This run uses the ASAP7 PDK with modified .lib files. The gates' delay, capacitance and power values were changed, so the results differ from those of the original ASAP7. The other PDK files (.lef, .gds, wire RC) are unchanged.

### src/rtl/bus_demux_1x2.sv
// ---------------------------------------------------------------------------
// bus_demux_1x2
//
// Purpose:
//   Routes one upstream request at a time to either the memory port (m0) or
//   the peripheral port (m1), based on an address compare. It waits for the
//   chosen port to complete, then returns a one-cycle response upstream. If
//   the port does not finish within TIMEOUT cycles, the transaction is closed
//   with an error response.
//
// Parameters:
//   ADDR_W   address width
//   DATA_W   data width (byte enables are DATA_W/8 wide)
//   IO_BASE  base of the peripheral region
//   IO_MASK  mask applied to the address before comparing with IO_BASE
//   TIMEOUT  cycles allowed in ISSUE+WAIT before an error response (2..255)
//
// Ports:
//   clk, rst_n                    clock, asynchronous active-low reset
//   req_valid/req_ready           upstream request handshake
//   req_we/addr/wdata/be          upstream request fields
//   rsp_valid/rsp_rdata/rsp_err   one-cycle upstream response
//   mX_valid/mX_ready             downstream request handshake (X = 0, 1)
//   mX_we/addr/wdata/be           latched request fields towards port X
//   mX_rvalid/mX_rdata            downstream completion and read data
// ---------------------------------------------------------------------------
module bus_demux_1x2 #(
    parameter int                ADDR_W  = 32,
    parameter int                DATA_W  = 32,
    parameter logic [ADDR_W-1:0] IO_BASE = 32'h0000_8000,
    parameter logic [ADDR_W-1:0] IO_MASK = 32'hFFFF_8000,
    parameter int                TIMEOUT = 16
) (
    input  logic                  clk,
    input  logic                  rst_n,

    input  logic                  req_valid,
    output logic                  req_ready,
    input  logic                  req_we,
    input  logic [ADDR_W-1:0]     req_addr,
    input  logic [DATA_W-1:0]     req_wdata,
    input  logic [DATA_W/8-1:0]   req_be,

    output logic                  rsp_valid,
    output logic [DATA_W-1:0]     rsp_rdata,
    output logic                  rsp_err,

    output logic                  m0_valid,
    input  logic                  m0_ready,
    output logic                  m0_we,
    output logic [ADDR_W-1:0]     m0_addr,
    output logic [DATA_W-1:0]     m0_wdata,
    output logic [DATA_W/8-1:0]   m0_be,
    input  logic                  m0_rvalid,
    input  logic [DATA_W-1:0]     m0_rdata,

    output logic                  m1_valid,
    input  logic                  m1_ready,
    output logic                  m1_we,
    output logic [ADDR_W-1:0]     m1_addr,
    output logic [DATA_W-1:0]     m1_wdata,
    output logic [DATA_W/8-1:0]   m1_be,
    input  logic                  m1_rvalid,
    input  logic [DATA_W-1:0]     m1_rdata
);

    localparam int BE_W = DATA_W / 8;

    // The last cycle allowed in ISSUE+WAIT has count TIMEOUT-1.
    localparam logic [7:0] CNT_TERM = 8'(TIMEOUT - 1);

    typedef enum logic [1:0] {
        IDLE  = 2'd0,
        ISSUE = 2'd1,
        WAIT  = 2'd2,
        RESP  = 2'd3
    } state_e;

    state_e              state_q, state_d;
    logic                we_q, we_d;
    logic [ADDR_W-1:0]   addr_q, addr_d;
    logic [DATA_W-1:0]   wdata_q, wdata_d;
    logic [BE_W-1:0]     be_q, be_d;
    logic                sel_q, sel_d;
    logic [7:0]          cnt_q, cnt_d;
    logic [DATA_W-1:0]   rsp_rdata_q, rsp_rdata_d;
    logic                rsp_err_q, rsp_err_d;

    logic                addrIsIo;
    logic                selReady;
    logic                selRvalid;
    logic [DATA_W-1:0]   selRdata;
    logic                cntTerm;

    // Exactly one port per address: peripheral on a masked match, else memory.
    assign addrIsIo = ((req_addr & IO_MASK) == IO_BASE);

    // Only the selected port's handshake signals are considered. This makes
    // stray completions from the other port invisible to the FSM.
    assign selReady  = sel_q ? m1_ready  : m0_ready;
    assign selRvalid = sel_q ? m1_rvalid : m0_rvalid;
    assign selRdata  = sel_q ? m1_rdata  : m0_rdata;
    assign cntTerm   = (cnt_q == CNT_TERM);

    // State register and all latched fields.
    always_ff @(posedge clk or negedge rst_n) begin
        if (!rst_n) begin
            state_q     <= IDLE;
            we_q        <= 1'b0;
            addr_q      <= '0;
            wdata_q     <= '0;
            be_q        <= '0;
            sel_q       <= 1'b0;
            cnt_q       <= '0;
            rsp_rdata_q <= '0;
            rsp_err_q   <= 1'b0;
        end else begin
            state_q     <= state_d;
            we_q        <= we_d;
            addr_q      <= addr_d;
            wdata_q     <= wdata_d;
            be_q        <= be_d;
            sel_q       <= sel_d;
            cnt_q       <= cnt_d;
            rsp_rdata_q <= rsp_rdata_d;
            rsp_err_q   <= rsp_err_d;
        end
    end

    // Next-state logic.
    // The response registers change only on entry to RESP, so they keep
    // their last values at all other times. In WAIT, a completion takes
    // priority over the timeout. In ISSUE, the timeout takes priority, so
    // no completion can be accepted after the error response.
    always_comb begin
        state_d     = state_q;
        we_d        = we_q;
        addr_d      = addr_q;
        wdata_d     = wdata_q;
        be_d        = be_q;
        sel_d       = sel_q;
        cnt_d       = cnt_q;
        rsp_rdata_d = rsp_rdata_q;
        rsp_err_d   = rsp_err_q;

        unique case (state_q)
            IDLE: begin
                if (req_valid && req_ready) begin
                    we_d    = req_we;
                    addr_d  = req_addr;
                    wdata_d = req_wdata;
                    be_d    = req_be;
                    sel_d   = addrIsIo;
                    cnt_d   = '0;
                    state_d = ISSUE;
                end
            end
            ISSUE: begin
                cnt_d = cnt_q + 8'd1;
                if (cntTerm) begin
                    rsp_err_d   = 1'b1;
                    rsp_rdata_d = '0;
                    state_d     = RESP;
                end else if (selReady) begin
                    state_d = WAIT;
                end
            end
            WAIT: begin
                cnt_d = cnt_q + 8'd1;
                if (selRvalid) begin
                    rsp_err_d   = 1'b0;
                    rsp_rdata_d = we_q ? '0 : selRdata;
                    state_d     = RESP;
                end else if (cntTerm) begin
                    rsp_err_d   = 1'b1;
                    rsp_rdata_d = '0;
                    state_d     = RESP;
                end
            end
            RESP: begin
                state_d = IDLE;
            end
            default: begin
                state_d = IDLE;
            end
        endcase
    end

    // Output decode.
    // req_ready is gated with rst_n so that it reads 0 while reset is held.
    // It rises as soon as reset is released.
    always_comb begin
        req_ready = rst_n && (state_q == IDLE);
        m0_valid  = (state_q == ISSUE) && !sel_q;
        m1_valid  = (state_q == ISSUE) &&  sel_q;
        rsp_valid = (state_q == RESP);
    end

    assign rsp_rdata = rsp_rdata_q;
    assign rsp_err   = rsp_err_q;

    // Both ports see the same latched fields; only the valid strobes differ.
    assign m0_we    = we_q;
    assign m0_addr  = addr_q;
    assign m0_wdata = wdata_q;
    assign m0_be    = be_q;
    assign m1_we    = we_q;
    assign m1_addr  = addr_q;
    assign m1_wdata = wdata_q;
    assign m1_be    = be_q;

endmodule

### config.mk
export PLATFORM = asap7
export DESIGN_NAME = bus_demux_1x2
export DESIGN_NICKNAME = d
export VERILOG_FILES = /design/src/rtl/bus_demux_1x2.sv
export SDC_FILE = /design/constraint.sdc
export NUM_CORES = 1
export LEC_CHECK = 0
export BUFFER_PORTS_ARGS = -buffer_cell BUFx2_ASAP7_75t_R
export CELL_PAD_IN_SITES_DETAIL_PLACEMENT = 1
export CELL_PAD_IN_SITES_GLOBAL_PLACEMENT = 2
export CORE_MARGIN = 1
export CORE_UTILIZATION = 31
export CORNER = TC
export CTS_BUF_LIST = BUFx16f_ASAP7_75t_R
export DETAILED_ROUTE_END_ITERATION = 12
export GPL_TIMING_DRIVEN = 0
export PLACE_DENSITY = 0.86
export SLEW_MARGIN = 20
export SYNTH_ARGS = -nofsm -noshare
export SYNTH_HDL_FRONTEND = slang
export SYNTH_SLANG_ARGS = --single-unit
export TC_NLDM_LIB_FILES = /design/modified/asap7sc7p5t_AO_RVT_TT_nldm_211120.lib /design/modified/asap7sc7p5t_INVBUF_RVT_TT_nldm_220122.lib /design/modified/asap7sc7p5t_OA_RVT_TT_nldm_211120.lib /design/modified/asap7sc7p5t_SIMPLE_RVT_TT_nldm_211120.lib /design/modified/asap7sc7p5t_SEQ_RVT_TT_nldm_220123.lib
### constraint.sdc
# times in ps, capacitances in fF
create_clock -name clk -period 680 [get_ports clk]
set_input_delay 68 -clock clk [delete_from_list [all_inputs] [get_ports clk]]
set_output_delay 68 -clock clk [all_outputs]
set_load 2 [all_outputs]
### asap7_excerpts/config.mk
# Some lines of asap7/config.mk
# A value set with ?= is a default, which the design's own settings replace.
export DONT_USE_CELLS          = *x1p*_ASAP7* *xp*_ASAP7*
export DONT_USE_CELLS          += SDF* ICG*
export IO_PLACER_H             ?= M4
export IO_PLACER_V             ?= M5
export PLACE_DENSITY ?= 0.60
export MIN_ROUTING_LAYER       ?= M2
export MIN_CLK_ROUTING_LAYER   ?= M4
export MAX_ROUTING_LAYER       ?= M7
### asap7_excerpts/tech.lef
# Some lines of asap7/lef/asap7_tech_1x_201209.lef
LAYER M1
  TYPE ROUTING ;
  DIRECTION VERTICAL ;
  PITCH 0.036 ;
  WIDTH 0.018 ;
END M1
LAYER M2
  TYPE ROUTING ;
  DIRECTION HORIZONTAL ;
  WIDTH 0.018 ;
  PITCH 0.045 0.036 ;
END M2
LAYER M3
  TYPE ROUTING ;
  DIRECTION VERTICAL ;
  PITCH 0.036 ;
  WIDTH 0.018 ;
END M3
LAYER M4
  TYPE ROUTING ;
  DIRECTION HORIZONTAL ;
  PITCH 0.048 ;
  WIDTH 0.024 ;
END M4
LAYER M5
  TYPE ROUTING ;
  DIRECTION VERTICAL ;
  PITCH 0.048 ;
  WIDTH 0.024 ;
END M5
LAYER M6
  TYPE ROUTING ;
  DIRECTION HORIZONTAL ;
  PITCH 0.064 ;
  WIDTH 0.032 ;
END M6
LAYER M7
  TYPE ROUTING ;
  DIRECTION VERTICAL ;
  PITCH 0.064 ;
  WIDTH 0.032 ;
  TYPE ROUTING ;
  DIRECTION VERTICAL ;
END M7
# Some lines of asap7/lef/asap7sc7p5t_28_R_1x_220121a.lef
SITE asap7sc7p5t
  CLASS CORE ;
  SIZE 0.054 BY 0.270 ;
END asap7sc7p5t
### asap7_excerpts/setRC.tcl
# Some lines of asap7/setRC.tcl
# Resistance in kohm and capacitance in fF, per um of wire. Final timing uses extracted values instead.
set_layer_rc -layer M2 -resistance 4.62311E-02 -capacitance 1.84542E-01
set_layer_rc -layer M3 -resistance 3.63251E-02 -capacitance 1.53955E-01
set_layer_rc -layer M4 -resistance 2.03083E-02 -capacitance 1.89434E-01
set_layer_rc -layer M5 -resistance 1.93005E-02 -capacitance 1.71593E-01
set_layer_rc -layer M6 -resistance 1.18619E-02 -capacitance 1.76146E-01
set_layer_rc -layer M7 -resistance 1.25311E-02 -capacitance 1.47030E-01
set_wire_rc -signal -resistance 3.23151E-02 -capacitance 1.73323E-01
set_wire_rc -clock -resistance 5.13971E-02 -capacitance 1.44549E-01
### asap7_excerpts/modified/cells.lib
/* Modified .lib (not the original ASAP7 values) */
/* Excerpt of the modified library that the flow read. Cells: for some kinds of gate, the type with
   the most instances after synthesis of the first run. It also covers part of the worst setup path
   after layout of the first run. Delay tables are given for some arcs of that path, cut to the rows
   and columns near its slews and loads. Further tables are examples, with their first few index
   points only. All files have the units and conditions of the first. Everything else is left out.
   */
/* /design/modified/asap7sc7p5t_AO_RVT_TT_nldm_211120.lib (modified) */
library (asap7sc7p5t_AO_RVT_TT_nldm_211120) {
  delay_model : table_lookup;
  capacitive_load_unit (1,ff);
  leakage_power_unit : "1pW";
  time_unit : "1ps";
  voltage_unit : "1V";
  nom_voltage : 0.7;
  lu_table_template (delay_template_7x7_x1) {
    variable_1 : input_net_transition;
    variable_2 : total_output_net_capacitance;
  }
  power_lut_template (power_template_7x7_x1) {
    variable_1 : input_transition_time;
    variable_2 : total_output_net_capacitance;
  }
  cell (AO21x1_ASAP7_75t_R) {
    area : 0.08748;
    leakage_power () {
      value : 87.3598;
    }
    pin (Y) {
      direction : output;
      function : "(A1 * A2) + (B)";
      max_capacitance : 46.08;
      timing () {
        related_pin : "A1";
        timing_sense : positive_unate;
        timing_type : combinational;
        cell_rise (delay_template_7x7_x1) {
          index_1 ("5, 10, 20");
          index_2 ("0.72, 1.44, 2.88");
          values ( \
            "20.1942, 24.1578, 31.3601", \
            "21.536, 25.4977, 32.6934", \
            "24.0008, 27.9667, 35.177" \
          );
        }
      }
      internal_power () {
        related_pin : "B";
        when : "(!A1 * !A2)";
        rise_power (power_template_7x7_x1) {
          index_1 ("5, 10");
          index_2 ("0.72, 1.44");
          values ( \
            "0.102083, 0.106177", \
            "0.0978811, 0.101744" \
          );
        }
      }
    }
    pin (A1) {
      direction : input;
      capacitance : 0.639429;
    }
    pin (A2) {
      direction : input;
      capacitance : 0.655523;
    }
    pin (B) {
      direction : input;
      capacitance : 0.656348;
    }
  }
}
/* /design/modified/asap7sc7p5t_INVBUF_RVT_TT_nldm_220122.lib (modified) */
library (asap7sc7p5t_INVBUF_RVT_TT_nldm_211120) {
  lu_table_template (delay_template_7x7_x1) {
    variable_1 : input_net_transition;
    variable_2 : total_output_net_capacitance;
  }
  power_lut_template (power_template_7x7_x1) {
    variable_1 : input_transition_time;
    variable_2 : total_output_net_capacitance;
  }
  cell (BUFx16f_ASAP7_75t_R) {
    area : 0.32076;
    pin (Y) {
      direction : output;
      function : "A";
      max_capacitance : 737.28;
      timing () {
        related_pin : "A";
        timing_sense : positive_unate;
        timing_type : combinational;
        cell_rise (delay_template_7x7_x1) {
          index_1 ("80, 160, 320");
          index_2 ("11.52, 23.04, 46.08, 92.16");
          values ( \
            "37.5402, 41.474, 48.2637, 60.9801", \
            "47.8164, 52.0009, 59.0115, 71.7117", \
            "61.5014, 66.2667, 73.6707, 86.5082" \
          );
        }
      }
    }
    pin (A) {
      direction : input;
      capacitance : 2.10768;
    }
  }
  cell (BUFx2_ASAP7_75t_R) {
    area : 0.0729;
    leakage_power () {
      value : 96.8625;
    }
    pin (Y) {
      direction : output;
      function : "A";
      max_capacitance : 92.16;
      timing () {
        related_pin : "A";
        timing_sense : positive_unate;
        timing_type : combinational;
        cell_rise (delay_template_7x7_x1) {
          index_1 ("5, 10, 20, 40, 80");
          index_2 ("1.44, 2.88, 5.76, 11.52");
          values ( \
            "16.9677, 20.2898, 26.2761, 37.7367", \
            "18.7488, 22.0011, 28.0971, 39.4895", \
            "21.9856, 25.2599, 31.2197, 42.6095", \
            "27.3528, 30.7296, 36.7517, 48.1901", \
            "34.6257, 38.1031, 44.1688, 55.6688" \
          );
        }
      }
      internal_power () {
        related_pin : "A";
        rise_power (power_template_7x7_x1) {
          index_1 ("5, 10");
          index_2 ("1.44, 2.88");
          values ( \
            "0.128607, 0.134757", \
            "0.12591, 0.131549" \
          );
        }
      }
    }
    pin (A) {
      direction : input;
      capacitance : 0.480851;
    }
  }
  cell (BUFx4_ASAP7_75t_R) {
    area : 0.10206;
    pin (Y) {
      direction : output;
      function : "A";
      max_capacitance : 184.32;
      timing () {
        related_pin : "A";
        timing_sense : positive_unate;
        timing_type : combinational;
        cell_rise (delay_template_7x7_x1) {
          index_1 ("5, 10");
          index_2 ("23.04, 46.08");
          values ( \
            "45.5947, 68.5552", \
            "47.3146, 70.2926" \
          );
        }
      }
    }
    pin (A) {
      direction : input;
      capacitance : 0.484876;
    }
  }
  cell (INVx1_ASAP7_75t_R) {
    area : 0.04374;
    leakage_power () {
      value : 54.7399;
    }
    pin (Y) {
      direction : output;
      function : "!A";
      max_capacitance : 46.08;
      timing () {
        related_pin : "A";
        timing_sense : negative_unate;
        timing_type : combinational;
        cell_rise (delay_template_7x7_x1) {
          index_1 ("5, 10, 20");
          index_2 ("0.72, 1.44");
          values ( \
            "6.35458, 9.05395", \
            "8.00341, 10.6866", \
            "10.6657, 14.0471" \
          );
        }
      }
    }
    pin (A) {
      direction : input;
      capacitance : 0.675722;
    }
  }
}
/* /design/modified/asap7sc7p5t_OA_RVT_TT_nldm_211120.lib (modified) */
library (asap7sc7p5t_OA_RVT_TT_nldm_211120) {
  lu_table_template (delay_template_7x7_x1) {
    variable_1 : input_net_transition;
    variable_2 : total_output_net_capacitance;
  }
  cell (OA211x2_ASAP7_75t_R) {
    area : 0.11664;
    leakage_power () {
      value : 158.446;
    }
    pin (Y) {
      direction : output;
      function : "(A1 * B * C) + (A2 * B * C)";
      max_capacitance : 92.16;
      timing () {
        related_pin : "A1";
        timing_sense : positive_unate;
        timing_type : combinational;
        cell_rise (delay_template_7x7_x1) {
          index_1 ("5, 10, 20");
          index_2 ("1.44, 2.88, 5.76");
          values ( \
            "31.259, 36.2338, 44.5396", \
            "32.9333, 37.9142, 46.2102", \
            "36.6109, 41.5739, 49.8454" \
          );
        }
      }
    }
    pin (A1) {
      direction : input;
      capacitance : 0.473449;
    }
    pin (A2) {
      direction : input;
      capacitance : 0.501401;
    }
    pin (B) {
      direction : input;
      capacitance : 0.381998;
    }
    pin (C) {
      direction : input;
      capacitance : 0.39232;
    }
  }
}
/* /design/modified/asap7sc7p5t_SIMPLE_RVT_TT_nldm_211120.lib (modified) */
library (asap7sc7p5t_SIMPLE_RVT_TT_nldm_211120) {
  lu_table_template (delay_template_7x7_x1) {
    variable_1 : input_net_transition;
    variable_2 : total_output_net_capacitance;
  }
  cell (AND3x1_ASAP7_75t_R) {
    area : 0.08748;
    leakage_power () {
      value : 94.7144;
    }
    pin (Y) {
      direction : output;
      function : "(A * B * C)";
      max_capacitance : 46.08;
      timing () {
        related_pin : "C";
        timing_sense : positive_unate;
        timing_type : combinational;
        cell_rise (delay_template_7x7_x1) {
          index_1 ("20, 40, 80");
          index_2 ("0.72, 1.44");
          values ( \
            "20.8286, 23.8146", \
            "23.1502, 26.2094", \
            "26.7058, 29.8292" \
          );
        }
      }
    }
    pin (A) {
      direction : input;
      capacitance : 0.660526;
    }
    pin (B) {
      direction : input;
      capacitance : 0.619377;
    }
    pin (C) {
      direction : input;
      capacitance : 0.618565;
    }
  }
  cell (NAND2x1_ASAP7_75t_R) {
    area : 0.08748;
    leakage_power () {
      value : 79.3749;
    }
    pin (Y) {
      direction : output;
      function : "(!A) + (!B)";
      max_capacitance : 46.08;
      timing () {
        related_pin : "A";
        timing_sense : negative_unate;
        timing_type : combinational;
        cell_rise (delay_template_7x7_x1) {
          index_1 ("5, 10");
          index_2 ("0.72, 1.44");
          values ( \
            "9.23562, 11.8738", \
            "10.7623, 13.4871" \
          );
        }
      }
    }
    pin (A) {
      direction : input;
      capacitance : 1.16842;
    }
    pin (B) {
      direction : input;
      capacitance : 1.16859;
    }
  }
  cell (NOR2x1_ASAP7_75t_R) {
    area : 0.08748;
    leakage_power () {
      value : 118.17;
    }
    pin (Y) {
      direction : output;
      function : "(!A * !B)";
      max_capacitance : 46.08;
      timing () {
        related_pin : "A";
        timing_sense : negative_unate;
        timing_type : combinational;
        cell_rise (delay_template_7x7_x1) {
          index_1 ("5, 10, 20");
          index_2 ("0.72, 1.44, 2.88");
          values ( \
            "7.31197, 9.52236, 13.8769", \
            "8.49657, 10.7244, 15.1015", \
            "10.3774, 12.8564, 17.257" \
          );
        }
      }
    }
    pin (A) {
      direction : input;
      capacitance : 0.86117;
    }
    pin (B) {
      direction : input;
      capacitance : 0.874775;
    }
  }
  cell (OR4x1_ASAP7_75t_R) {
    area : 0.10206;
    leakage_power () {
      value : 74.6146;
    }
    pin (Y) {
      direction : output;
      function : "(A) + (B) + (C) + (D)";
      max_capacitance : 46.08;
      timing () {
        related_pin : "A";
        timing_sense : positive_unate;
        timing_type : combinational;
        cell_rise (delay_template_7x7_x1) {
          index_1 ("5, 10, 20");
          index_2 ("0.72, 1.44");
          values ( \
            "15.9259, 19.5434", \
            "17.9259, 21.5263", \
            "21.3654, 24.968" \
          );
        }
      }
    }
    pin (A) {
      direction : input;
      capacitance : 0.590213;
    }
    pin (B) {
      direction : input;
      capacitance : 0.546336;
    }
    pin (C) {
      direction : input;
      capacitance : 0.542299;
    }
    pin (D) {
      direction : input;
      capacitance : 0.56156;
    }
  }
  cell (TIEHIx1_ASAP7_75t_R) {
    area : 0.04374;
    leakage_power () {
      value : 1.21003;
    }
    pin (H) {
      direction : output;
      function : "1";
    }
  }
  cell (XNOR2x2_ASAP7_75t_R) {
    area : 0.16038;
    leakage_power () {
      value : 222.345;
    }
    pin (Y) {
      direction : output;
      function : "(A * B) + (!A * !B)";
      max_capacitance : 92.16;
      timing () {
        related_pin : "A";
        timing_sense : positive_unate;
        timing_type : combinational;
        when : "B";
        cell_rise (delay_template_7x7_x1) {
          index_1 ("5, 10, 20");
          index_2 ("1.44, 2.88");
          values ( \
            "23.0144, 26.8985", \
            "24.2279, 28.1114", \
            "26.5906, 30.4612" \
          );
        }
      }
    }
    pin (A) {
      direction : input;
      capacitance : 0.972655;
    }
    pin (B) {
      direction : input;
      capacitance : 0.940348;
    }
  }
}
/* /design/modified/asap7sc7p5t_SEQ_RVT_TT_nldm_220123.lib (modified) */
library (asap7sc7p5t_SEQ_RVT_TT_nldm_220123) {
  lu_table_template (delay_template_7x7) {
    variable_1 : input_net_transition;
    variable_2 : total_output_net_capacitance;
  }
  power_lut_template (passive_power_template_7x1) {
    variable_1 : input_transition_time;
  }
  cell (DFFASRHQNx1_ASAP7_75t_R) {
    area : 0.37908;
    leakage_power () {
      value : 222.187;
    }
    pin (QN) {
      direction : output;
      function : "IQN";
      max_capacitance : 46.08;
      timing () {
        related_pin : "CLK";
        timing_sense : non_unate;
        timing_type : rising_edge;
        cell_rise (delay_template_7x7) {
          index_1 ("5, 10, 20");
          index_2 ("0.72, 1.44");
          values ( \
            "51.286, 56.4726", \
            "53.0107, 58.1956", \
            "56.3661, 61.5683" \
          );
        }
      }
    }
    pin (CLK) {
      direction : input;
      capacitance : 0.416609;
      internal_power () {
        when : "(!D * !RESETN * !SETN * !QN)";
        rise_power (passive_power_template_7x1) {
          index_1 ("5, 10, 20");
          values ( \
            "0.253663, 0.250903, 0.246267" \
          );
        }
      }
    }
    pin (D) {
      direction : input;
      capacitance : 0.505511;
    }
    pin (RESETN) {
      direction : input;
      capacitance : 0.665811;
    }
    pin (SETN) {
      direction : input;
      capacitance : 0.971505;
    }
    ff (IQN,IQNN) {
      clear : "!SETN";
      clocked_on : "CLK";
      next_state : "!D";
      preset : "!RESETN";
    }
  }
}
(results with the modified .lib)
**The excerpt's cells in the synthesized netlist of the first run**

Cells by type:

| cell type | number | area of all instances (um^2) |
|---|---|---|
| AO21x1 | 137 | 11.985 |
| DFFASRHQNx1 | 113 | 42.836 |
| INVx1 | 110 | 4.811 |
| BUFx2 | 109 | 7.946 |
| AND3x1 | 77 | 6.736 |
| OA211x2 | 33 | 3.849 |
| NAND2x1 | 9 | 0.787 |
| OR4x1 | 7 | 0.714 |
| XNOR2x2 | 2 | 0.321 |
| NOR2x1 | 2 | 0.175 |
| TIEHIx1 | 1 | 0.044 |
| types not in the excerpt (15) | 65 | 6.284 |
| total | 665 | 86.489 |

**Worst setup path after layout of the first run, arc by arc**

With extracted wires. A load is pins plus wire; the timer also models wire resistance, so a delay can differ from the table's value at that load.

- Path type: input -> output
- Input arrival: 68.0 ps

Arc by arc:

| cell type | timing arc | edge in and out | input wire delay (ps) | input slew (ps) | fanout | output load (fF) | arc delay (ps) | output arrival (ps) |
|---|---|---|---|---|---|---|---|---|
| BUFx4 | A -> Y | rise -> rise | 0.1 | 0.2 | 37 | 33.36 | 46.8 | 114.9 |
| BUFx16f | A -> Y | rise -> rise | 12.6 | 94.9 | 44 | 36.86 | 40.7 | 168.2 |
| AND3x1 | C -> Y | rise -> rise | 6.3 | 38.5 | 1 | 0.57 | 22.3 | 196.9 |
| BUFx2 | A -> Y | rise -> rise | 0.0 | 9.6 | 9 | 9.05 | 33.7 | 230.6 |
| BUFx2 | A -> Y | rise -> rise | 1.4 | 45.4 | 10 | 7.64 | 41.0 | 273.0 |
| BUFx2 | A -> Y | rise -> rise | 1.4 | 39.1 | 1 | 2.15 | 28.7 | 303.0 |

- Data arrival time: 303.2 ps
- Required time: 612.0 ps
- Path slack: 308.8 ps

(results with the modified .lib)
==> summary.md, run 1 <==
| Metric | Value |
|---|---|
| Hold WC Path Type | primary input to async pin |
| Total congestion overflow | 0 |
| Fmax | 2690 MHz |
| Fin crit period | 371 ps |
| Vias in the first global route | 7471 |
| Slew HR | 69.2% |
| Tcrit/Tclk final | 54.6% |
| Post-route cell area | 126 um^2 |
| # rows | 61 |
| Setup violators final | 0 |
| Final TNS setup | 0 ps |
| Mapped cell area | 86.5 um^2 |
| Die width | 18.7 um |
| Cell Pwr Density | 9500 nW/um^2 |
| Critical path capture point type | output port |
| Worst-path fanout max | 44 |
| Drt wl/cell | 2.11 um |
| Layout Area Growth over Synthesis | 45.8% |
| Most common cell after layout, fill and taps aside | BUFx2 |
| Critical Path Max Stage Delay | 47 ps |
| Power Total | 1.20 mW |
| CTS Buf Count | 17 |
| Iter 0 DRT Violations | 166 |
| Post-Syn Area per Cell | 0.130 um^2 |
| HPWL Detailed | 2110 um |
| Family with the most delay on the worst path | buffers and inverters |
| Pre-antenna DRT Iters | 3 |
| Number of remaining DRC errors | 0 |
| Max Clock Skew | 5.25 ps |
| Critical Path, Cell by Cell | BUFx4 -> BUFx16f -> AND3x1 -> BUFx2 -> BUFx2 -> BUFx2 |
| CTS tree | built |
| Ratio of cells with drive above 1 in the final layout | 48.3% |
| Syn. warnings | 1 |
| Critical Path Slowest Stage Cell | BUFx4 |
| H-tree depth | 4 |
| Clock Tree Buf Depth | 2 |
| Tot GR Track Use | 8.95% |
| Worst-skew pair later-pin latency | 55 ps |
| Sequential element share of the synthesized area | 49.5% |
| Yosys cell types | 26 |
| Buf/Inv on CP | 5 |
| VDD IR max | 0.00346 V |
| Final wirelength | 2620 um |
| Die area | 350 um^2 |
| Setup Slack @ Placement | 291 ps |
| Max Cap Viol | 0 |
| I/O pin count | 315 |
| Routed vias | 7698 |
| Synthesis-stage register bit count | 113 |
| Postcts setup bufs | 0 |
| Clock-pin slew on the worst setup and hold paths | 12 ps |
| Die height | 18.7 um |
| WP data required | 612 ps |
| Worst setup SP type | primary input |
| Port Buffer Count | 313 |
| Hold_buf cts | 0 |
| Max-slew violation count | 0 |
| Clock root cell | BUFx16f |
| Final #Nets | 1251 |
| Unrepaired setup endpoints after global routing | no |
| Resized cells post-CTS | 0 |
| Largest net degree at the start of global routing | 45 |
| Core area | 274 um^2 |
| Placed cell area | 118 um^2 |
| Crit path DAT | 303 ps |
| Cell count after synthesis | 665 |
| GPL Wtd Cong | 0.570 |
| Antenna cells | 0 |
| Starting Density | 31.6% |
| Util after Layout | 46.0% |
| Drt via density | 6.18 |
| First-pass GRT wire length | 3940 um |
| Final Hold Viols | 0 |
| CP most frequent cell | BUFx2 |
| Static Leakage | 73.9 nW |
| DRT antenna net count | 0 |
| Final WS setup | 309 ps |
| # clock sinks | 113 |
| Worst slew pin tran | 98.4 ps |
| Status | finished clean |
| Setup Crit Path Kind | primary input to output port |
| Highest-count cells in the layout ignoring fill and taps | BUFx2 (421), AO21x1 (137), DFFASRHQNx1 (113), TIEHIx1 (113), INVx1 (112) |
## through the flow
stage / std cells / hold WS (ps)
after CTS: 1246 / 23.3
after detailed placement: 1214 / 62.6
after global routing: 1246 / 22.7
after floorplan: 777 / 46.8
final: 1246 / 22.7
after global placement: 1212 / 59.7
## flip-flops by register name, indices dropped and copies added (netlist names)
signal     count
state_q        2
cnt_q          8
m0_wdata      32
sel_q          1
m0_we          1
m0_addr       32
rsp_err        1
m0_be          4
rsp_rdata     32
## layout make-up
type	instances	area (um^2)
clock buffer	21	6.74
timing repair buffer	315	23.5
sequential	113	42.8
tap	122	3.56
clock inverter	11	0.904
fill	1944	148
multi-input combinational	325	30.1
inverter	112	4.93
tie	113	4.94
buffer	114	8.62
## cell families (layout without fill, tap and decap cells)
kind of cell | after synthesis | after routing | synth area share (%)
other | 1 | 113 | 0.0506
AOI/OAI and AO/OA | 180 | 180 | 19.6
DFF | 113 | 113 | 49.5
xor gates and xnor gates | 3 | 3 | 0.556
buffers and inverters | 226 | 573 | 15.7
and+or+nand+nor | 142 | 142 | 14.6
## cells in the mapped netlist
| master | count | area [um^2] |
|---|---|---|
| OR4x1 | 7 | 0.714 |
| AND4x1 | 1 | 0.102 |
| NAND2x1 | 9 | 0.787 |
| BUFx3 | 1 | 0.0875 |
| OA22x2 | 1 | 0.146 |
| AND3x1 | 77 | 6.74 |
| XOR2x2 | 1 | 0.160 |
| NOR2x1 | 2 | 0.175 |
| AO22x1 | 1 | 0.131 |
| AO21x2 | 2 | 0.204 |
| INVx1 | 110 | 4.81 |
| OR3x1 | 3 | 0.262 |
| AO21x1 | 137 | 12.0 |
| XNOR2x2 | 2 | 0.321 |
| BUFx2 | 109 | 7.95 |
| OAI21x1 | 3 | 0.350 |
| OA211x2 | 33 | 3.85 |
| AOI21x1 | 1 | 0.117 |
| INVx2 | 2 | 0.117 |
| AND2x2 | 39 | 3.41 |
| TIEHIx1 | 1 | 0.0437 |
| OA21x2 | 2 | 0.204 |
| BUFx6f | 4 | 0.583 |
| OR5x1 | 2 | 0.233 |
| DFFASRHQNx1 | 113 | 42.8 |
| OR2x2 | 2 | 0.175 |
## routing by layer
metal	GRT usage, %	wire, um	share of wire [%]	vias to the layer above
M1	-	-	-	2875
M2	20.0	1020	39	4136
M3	15.6	1050	40	547
M4	6.09	412	16	138
M5	2.95	135	5.1	2
M6	0	0	0	0
M7	0	0	0	-
## where the power goes
group	internal [mW]	switching [mW]
Sequential	0.313	0.0338
Combinational	0.262	0.326
Clock	0.161	0.101
## final timing paths
check                           slack [ps]       endpoint  cells after the start     startpoint
max in group asynchronous              560  rsp_rdata[24]                      2          rst_n
min in group clk                        44   m0_wdata[11]                      3  req_wdata[11]
worst min register to register          61        rsp_err                      1        rsp_err
worst min-delay path                    23   m0_wdata[15]                      1          rst_n
worst max register to register         380   m0_wdata[16]                      7     state_q[0]
worst max-delay path                   309      req_ready                      6          rst_n
(Power assumes the default switching activity.)
==> run 2: changes to the inputs <==
CORE_UTILIZATION = 29   (was 31)
PLACE_DENSITY = 0.81   (was 0.86)
clock period = 350 ps   (was 680 ps; I/O delays follow)
(results with the modified .lib)
==> run 2 against run 1 <==
Net effect:
- critical path depth rose by 1
- die area rose by 6.1%
- worst hold slack got worse by 11 ps
- utilization fell by 3.4 points
- non-clock buffer count rose by 1
- worst setup slack got worse by 280 ps
- count of clock-buffer cells in the layout fell by 3
- largest power group unchanged
==> summary.md, run 2 (synthesis gave the netlist of run 1 again) <==
| Metric | Value |
|---|---|
| H-tree depth | 4 (unchanged) |
| Max-slew violation count | 0 (unchanged) |
| Post-route cell area | 125 um^2 (-0.89%) |
| Cell Pwr Density | 18000 nW/um^2 (+89%) |
| Max Cap Viol | 0 (unchanged) |
| Ratio of cells with drive above 1 in the final layout | 47.9% (-0.45 points) |
| Final wirelength | 2650 um (+0.80%) |
| Most common cell after layout, fill and taps aside | BUFx2 |
| Final TNS setup | 0 ps (unchanged) |
| Drt via density | 6.04 (-2.2%) |
| Util after Layout | 42.6% (-3.4 points) |
| Starting Density | 29.5% (-2.1 points) |
| Total congestion overflow | 0 (unchanged) |
| Vias in the first global route | 7254 (-2.9%) |
| Largest net degree at the start of global routing | 42 (-6.7%) |
| Routed vias | 7539 (-2.1%) |
| Final #Nets | 1252 (+0.080%) |
| Critical R2R Capture | m0_wdata[17] |
| Layout Area Growth over Synthesis | 44.5% |
| Die area | 371 um^2 (+6.1%) |
| Worst-path fanout max | 41 (-6.8%) |
| Hold_ws | 11.3 ps (-11.4 ps) |
| Setup Crit Path Kind | primary input to output port |
| CP startpoint | rst_n |
| Static Leakage | 72.2 nW (-2.3%) |
| Worst slew pin tran | 103 ps (+4.42 ps) |
| Clock-pin slew on the worst setup and hold paths | 10 ps (-2 ps) |
| Iter 0 DRT Violations | 91 (-45%) |
| Tot GR Track Use | 8.55% (-0.40 points) |
| Core area | 293 um^2 (+7.0%) |
| Setup violators final | 0 (unchanged) |
| Fin crit period | 324 ps |
| Crit path DAT | 289 ps (-14 ps) |
| Register-to-Register Setup Slack | 51 ps (-330 ps) |
| Critical path capture point type | output port |
| Slew HR | 67.9% (-1.4 points) |
| VDD IR max | 0.00546 V (+58%) |
| # clock sinks | 113 (unchanged) |
| Fmax | 3090 MHz |
| Worst-skew pair later-pin latency | 55 ps (about the same) |
| Placed cell area | 119 um^2 (about the same) |
| First-pass GRT wire length | 3960 um (+0.33%) |
| Tcrit/Tclk final | 92.5% |
| Antenna cells | 0 (unchanged) |
| Max Clock Skew | 4.02 ps (-1.23 ps) |
| Origin of the critical flop-to-flop path | state_q[0] |
| Hold WC Path Type | primary input to async pin |
| I/O pin count | 315 (unchanged) |
| Final Hold Viols | 0 (unchanged) |
| Status | finished clean |
| Highest-count cells in the layout ignoring fill and taps | BUFx2 (422), AO21x1 (137), INVx1 (116), DFFASRHQNx1 (113), TIEHIx1 (113) |
| CTS Buf Count | 17 (unchanged) |
| Worst setup SP type | primary input |
| Die height | 19.3 um (+3.0%) |
| GPL Wtd Cong | 0.568 (-0.44%) |
| Power Total | 2.24 mW (+87%) |
| DRT antenna net count | 0 (unchanged) |
| Path depth of the worst reg2reg path | 7 (unchanged) |
| # rows | 63 (+3.3%) |
| Clock Tree Buf Depth | 2 (unchanged) |
| Port Buffer Count | 313 (unchanged) |
| Die width | 19.3 um (+3.0%) |
| CTS tree | built |
| Clock root cell | BUFx16f |
| HPWL Detailed | 2120 um (+0.68%) |
| Drt wl/cell | 2.12 um (+0.64%) |
| WP data required | 315 ps (-297 ps) |
| Worst setup path end | req_ready |
| Pre-antenna DRT Iters | 3 (unchanged) |
| Number of remaining DRC errors | 0 (unchanged) |
| Unrepaired setup endpoints after global routing | no |
## run 2: cell types whose count changed in the layout (fill, tap and decap cells not counted), sizes merged
cell / previous run / this run
BUF: 450 / 448
## run 2: layout make-up
| type | count | area [um^2] |
|---|---|---|
| flip-flops and latches | 113 | 42.8 |
| clock inverters | 11 | 0.554 |
| tie cells | 113 | 4.94 |
| fillers | 2004 | 168 |
| plain buffers | 114 | 8.62 |
| repair buffers | 316 | 23.6 |
| multi-input cells | 325 | 30.1 |
| well taps | 126 | 3.67 |
| clock buffers | 18 | 5.77 |
| inverters | 112 | 4.93 |
## run 2: where the power goes
part | total, mW | internal, mW | leakage [nW] | switching, mW
Combinational | 1.14 | 0.510 | 50.3 | 0.631
Clock | 0.429 | 0.263 | 6.98 | 0.166
Sequential | 0.673 | 0.608 | 14.9 | 0.0650
Total | 2.24 | 1.38 | 72.2 | 0.863
## run 2: layer usage
metal	wire (um)	part of all wire, %	global-route usage (%)
M3	1050	40	14.5
M5	132	5.0	2.84
M2	1110	42	19.9
M4	357	13	5.33
M7	0	0	0
M6	0	0	0
## run 2: critical path, stage by stage
cell and delay, ps:
BUFx2 13, BUFx4 55, BUFx16f 42, AND3x1 22, BUFx2 32, BUFx2 40
BUFx2 29
## run 2: through the flow
| step | setup WS (ps) | instances |
|---|---|---|
| 2_1_floorplan | 76.1 | 777 |
| 3_3_place_gp | -139 | 1216 |
| 3_5_place_dp | -9.73 | 1218 |
| 4_1_cts | 27.5 | 1248 |
| 5_1_grt | 11.1 | 1248 |
| 6_report | 26.1 | 1248 |
## run 2: timing repair
item,4_1_cts,5_1_grt
gates resized for setup,0,0
hold endpoints to repair,38,0
setup buffers,0,0
hold buffers,1,0
## run 2: worst min-delay path by stage
stage           startpoint    endpoint  slack [ps]  cells past startpoint
2_1_floorplan        rst_n    cnt_q[0]          14                      0
3_3_place_gp       rsp_err     rsp_err          59                      1
3_5_place_dp         rst_n  m0_addr[5]          57                      1
4_1_cts        req_addr[6]  m0_addr[6]           9                      3
5_1_grt              rst_n  m0_addr[5]           9                      2
6_report             rst_n  m0_addr[5]          11                      2
==> run 3: changes to the inputs <==
ABC_CLOCK_PERIOD_IN_PS = 310   (was default)
clock period = 310 ps   (was 350 ps; I/O delays follow)
(results with the modified .lib)
==> run 3 against run 2 <==
Net effect:
- die area stayed put
- largest cell class unchanged
- clock skew hardly changed
- clock power is 13% higher
- worst setup slack worse by 15 ps
- utilization hardly changed
- sequential share of layout area hardly changed
- largest power group unchanged
- first-iteration DRC count is 18% lower
- global-route usage hardly changed
==> summary.md, run 3 (synthesis gave the netlist of run 1 again) <==
| Metric | Value |
|---|---|
| Static Leakage | 72.4 nW (+0.27%) |
| Hold WC Path Type | primary input to flop |
| Cell Pwr Density | 20300 nW/um^2 (+13%) |
| Setup violators final | 0 (unchanged) |
| Worst slew pin tran | 163 ps (+59.7 ps) |
| Worst hold start | req_addr[6] |
| Multi-input gate area | 30.1 um^2 (unchanged) |
| Util after Layout | 42.7% (+0.045 points) |
| Total congestion overflow | 0 (unchanged) |
| Grt M3 use | 14.6% (+0.049 points) |
| Final WS setup | 11.2 ps (-14.9 ps) |
| M2 usage | 19.9% (+0.030 points) |
| Worst-path fanout max | 10 (-76%) |
| Final #Nets | 1253 (+0.080%) |
| GPL Wtd Cong | 0.568 (unchanged) |
| Antenna cells | 0 (unchanged) |
| Number of remaining DRC errors | 0 (unchanged) |
| Highest-count cells in the layout ignoring fill and taps | BUFx2 (419), AO21x1 (137), INVx1 (116), DFFASRHQNx1 (113), TIEHIx1 (113) |
| Max Cap Viol | 0 (unchanged) |
| Crit path DAT | 345 ps (+57 ps) |
| VDD IR max | 0.00617 V (+13%) |
| WP data required | 357 ps (+42 ps) |
| Max Clock Skew | 4.02 ps (-0.00334 ps) |
| Pre-antenna DRT Iters | 3 (unchanged) |
| H-tree depth | 4 (unchanged) |
| HPWL Detailed | 2120 um (unchanged) |
| Placed cell area | 119 um^2 (unchanged) |
| Layout Area Growth over Synthesis | 44.6% |
| CP startpoint | cnt_q[0] |
| Die area | 371 um^2 (unchanged) |
| Fill cell count | 2007 (+0.15%) |
| Status | finished clean |
| Worst setup SP type | flop |
| # clock sinks | 113 (unchanged) |
| Power Total | 2.53 mW (+13%) |
| CTS Buf Count | 17 (unchanged) |
| Grt M4 use | 5.33% (unchanged) |
| Fmax | 3350 MHz |
| Busiest grt layer | M2 |
| Tot GR Track Use | 8.57% (+0.017 points) |
| FF+latch area | 42.8 um^2 (unchanged) |
| Die width | 19.3 um (unchanged) |
| Drt wl/cell | 2.12 um (+0.26%) |
| Clock-pin slew on the worst setup and hold paths | 10 ps (about the same) |
| Die height | 19.3 um (unchanged) |
| Register-to-Register Setup Slack | 11 ps (-39 ps) |
| Port Buffer Count | 313 (unchanged) |
| Clock Tree Buf Depth | 2 (unchanged) |
| Slew HR | 49.2% (-19 points) |
| Routed vias | 7525 (-0.19%) |
| First-pass GRT wire length | 3960 um (+0.13%) |
| Ratio of cells with drive above 1 in the final layout | 47.9% (about the same) |
| DRT antenna net count | 0 (unchanged) |
| Final Hold Viols | 0 (unchanged) |
| Unrepaired setup endpoints after global routing | no |
| # rows | 63 (unchanged) |
| Origin of the critical flop-to-flop path | cnt_q[0] |
| Iter 0 DRT Violations | 75 (-18%) |
| Starting Density | 29.5% (unchanged) |
| Most common cell after layout, fill and taps aside | BUFx2 |
| Setup Crit Path Kind | flop to flop |
| Core area | 293 um^2 (unchanged) |
| Max-slew violation count | 0 (unchanged) |
| Vias in the first global route | 7257 (+0.041%) |
| Worst-skew pair later-pin latency | 55 ps (about the same) |
| Setup Slack @ Placement | -45.7 ps (-36.0 ps) |
| Tcrit/Tclk final | 96.4% |
| Clock root cell | BUFx16f |
| Largest net degree at the start of global routing | 42 (unchanged) |
| Critical path capture point type | flop |
| Final wirelength | 2650 um (+0.34%) |
| Drt via density | 6.02 (-0.27%) |
| Post-route cell area | 125 um^2 (+0.10%) |
| I/O pin count | 315 (unchanged) |
| CTS tree | built |
| Fin crit period | 299 ps |
[run 3: critical path, stage by stage, from the launching register on]
cell         delay, ps
DFFASRHQNx1         73
OR4x1               61
INVx1               19
NAND2x1             16
AO21x2              46
BUFx6f              27
OA211x2             46
[run 3: repair_timing]
item	in CTS	in global routing
setup buffers	0	0
gates resized for setup	0	4
endpoints found under the setup margin	0	25
hold buffers	2	0
endpoints found under the hold margin	39	0
[run 3: per-stage QoR]
step	TNS (ps)	hold slack [ps]	instances
6_report	0	8.15	1249
5_1_grt	0	5.16	1249
4_1_cts	0	4.75	1249
3_5_place_dp	-1300	53.2	1218
3_3_place_gp	-11168	59.2	1216
2_1_floorplan	0	9.84	777
[run 3: power breakdown]
| part | internal, mW | switching, mW |
|---|---|---|
| sequential | 0.686 | 0.0736 |
| combinational | 0.577 | 0.713 |
| clock | 0.297 | 0.188 |
[run 3: layer usage]
metal | vias to the layer above | wire length, um | share of wire [%]
M7 | - | 0 | 0
M3 | 498 | 1060 | 40
M2 | 4017 | 1110 | 42
M5 | 0 | 133 | 5.0
M4 | 134 | 356 | 13
M6 | 0 | 0 | 0
M1 | 2876 | - | -
[run 3: path summary, 6_finish.rpt]
path / cells past startpoint / end
setup / recovery: 6 / rsp_rdata[26]
hold / removal: 3 / m0_addr[6]
setup reg to reg: 6 / rsp_rdata[26]
hold reg to reg: 1 / rsp_err
max in group asynchronous: 3 / m0_wdata[14]
min in group asynchronous: 3 / m0_wdata[30]
[run 3: layout make-up]
cell class,instances,area share (%)
flip-flops and latches,113,34.2
multi-input cells,325,24.0
repair buffers,317,18.9
plain buffers,114,6.94
clock buffers,18,4.62
tie cells,113,3.95
inverters,112,3.94
well taps,126,2.94
clock inverters,11,0.443
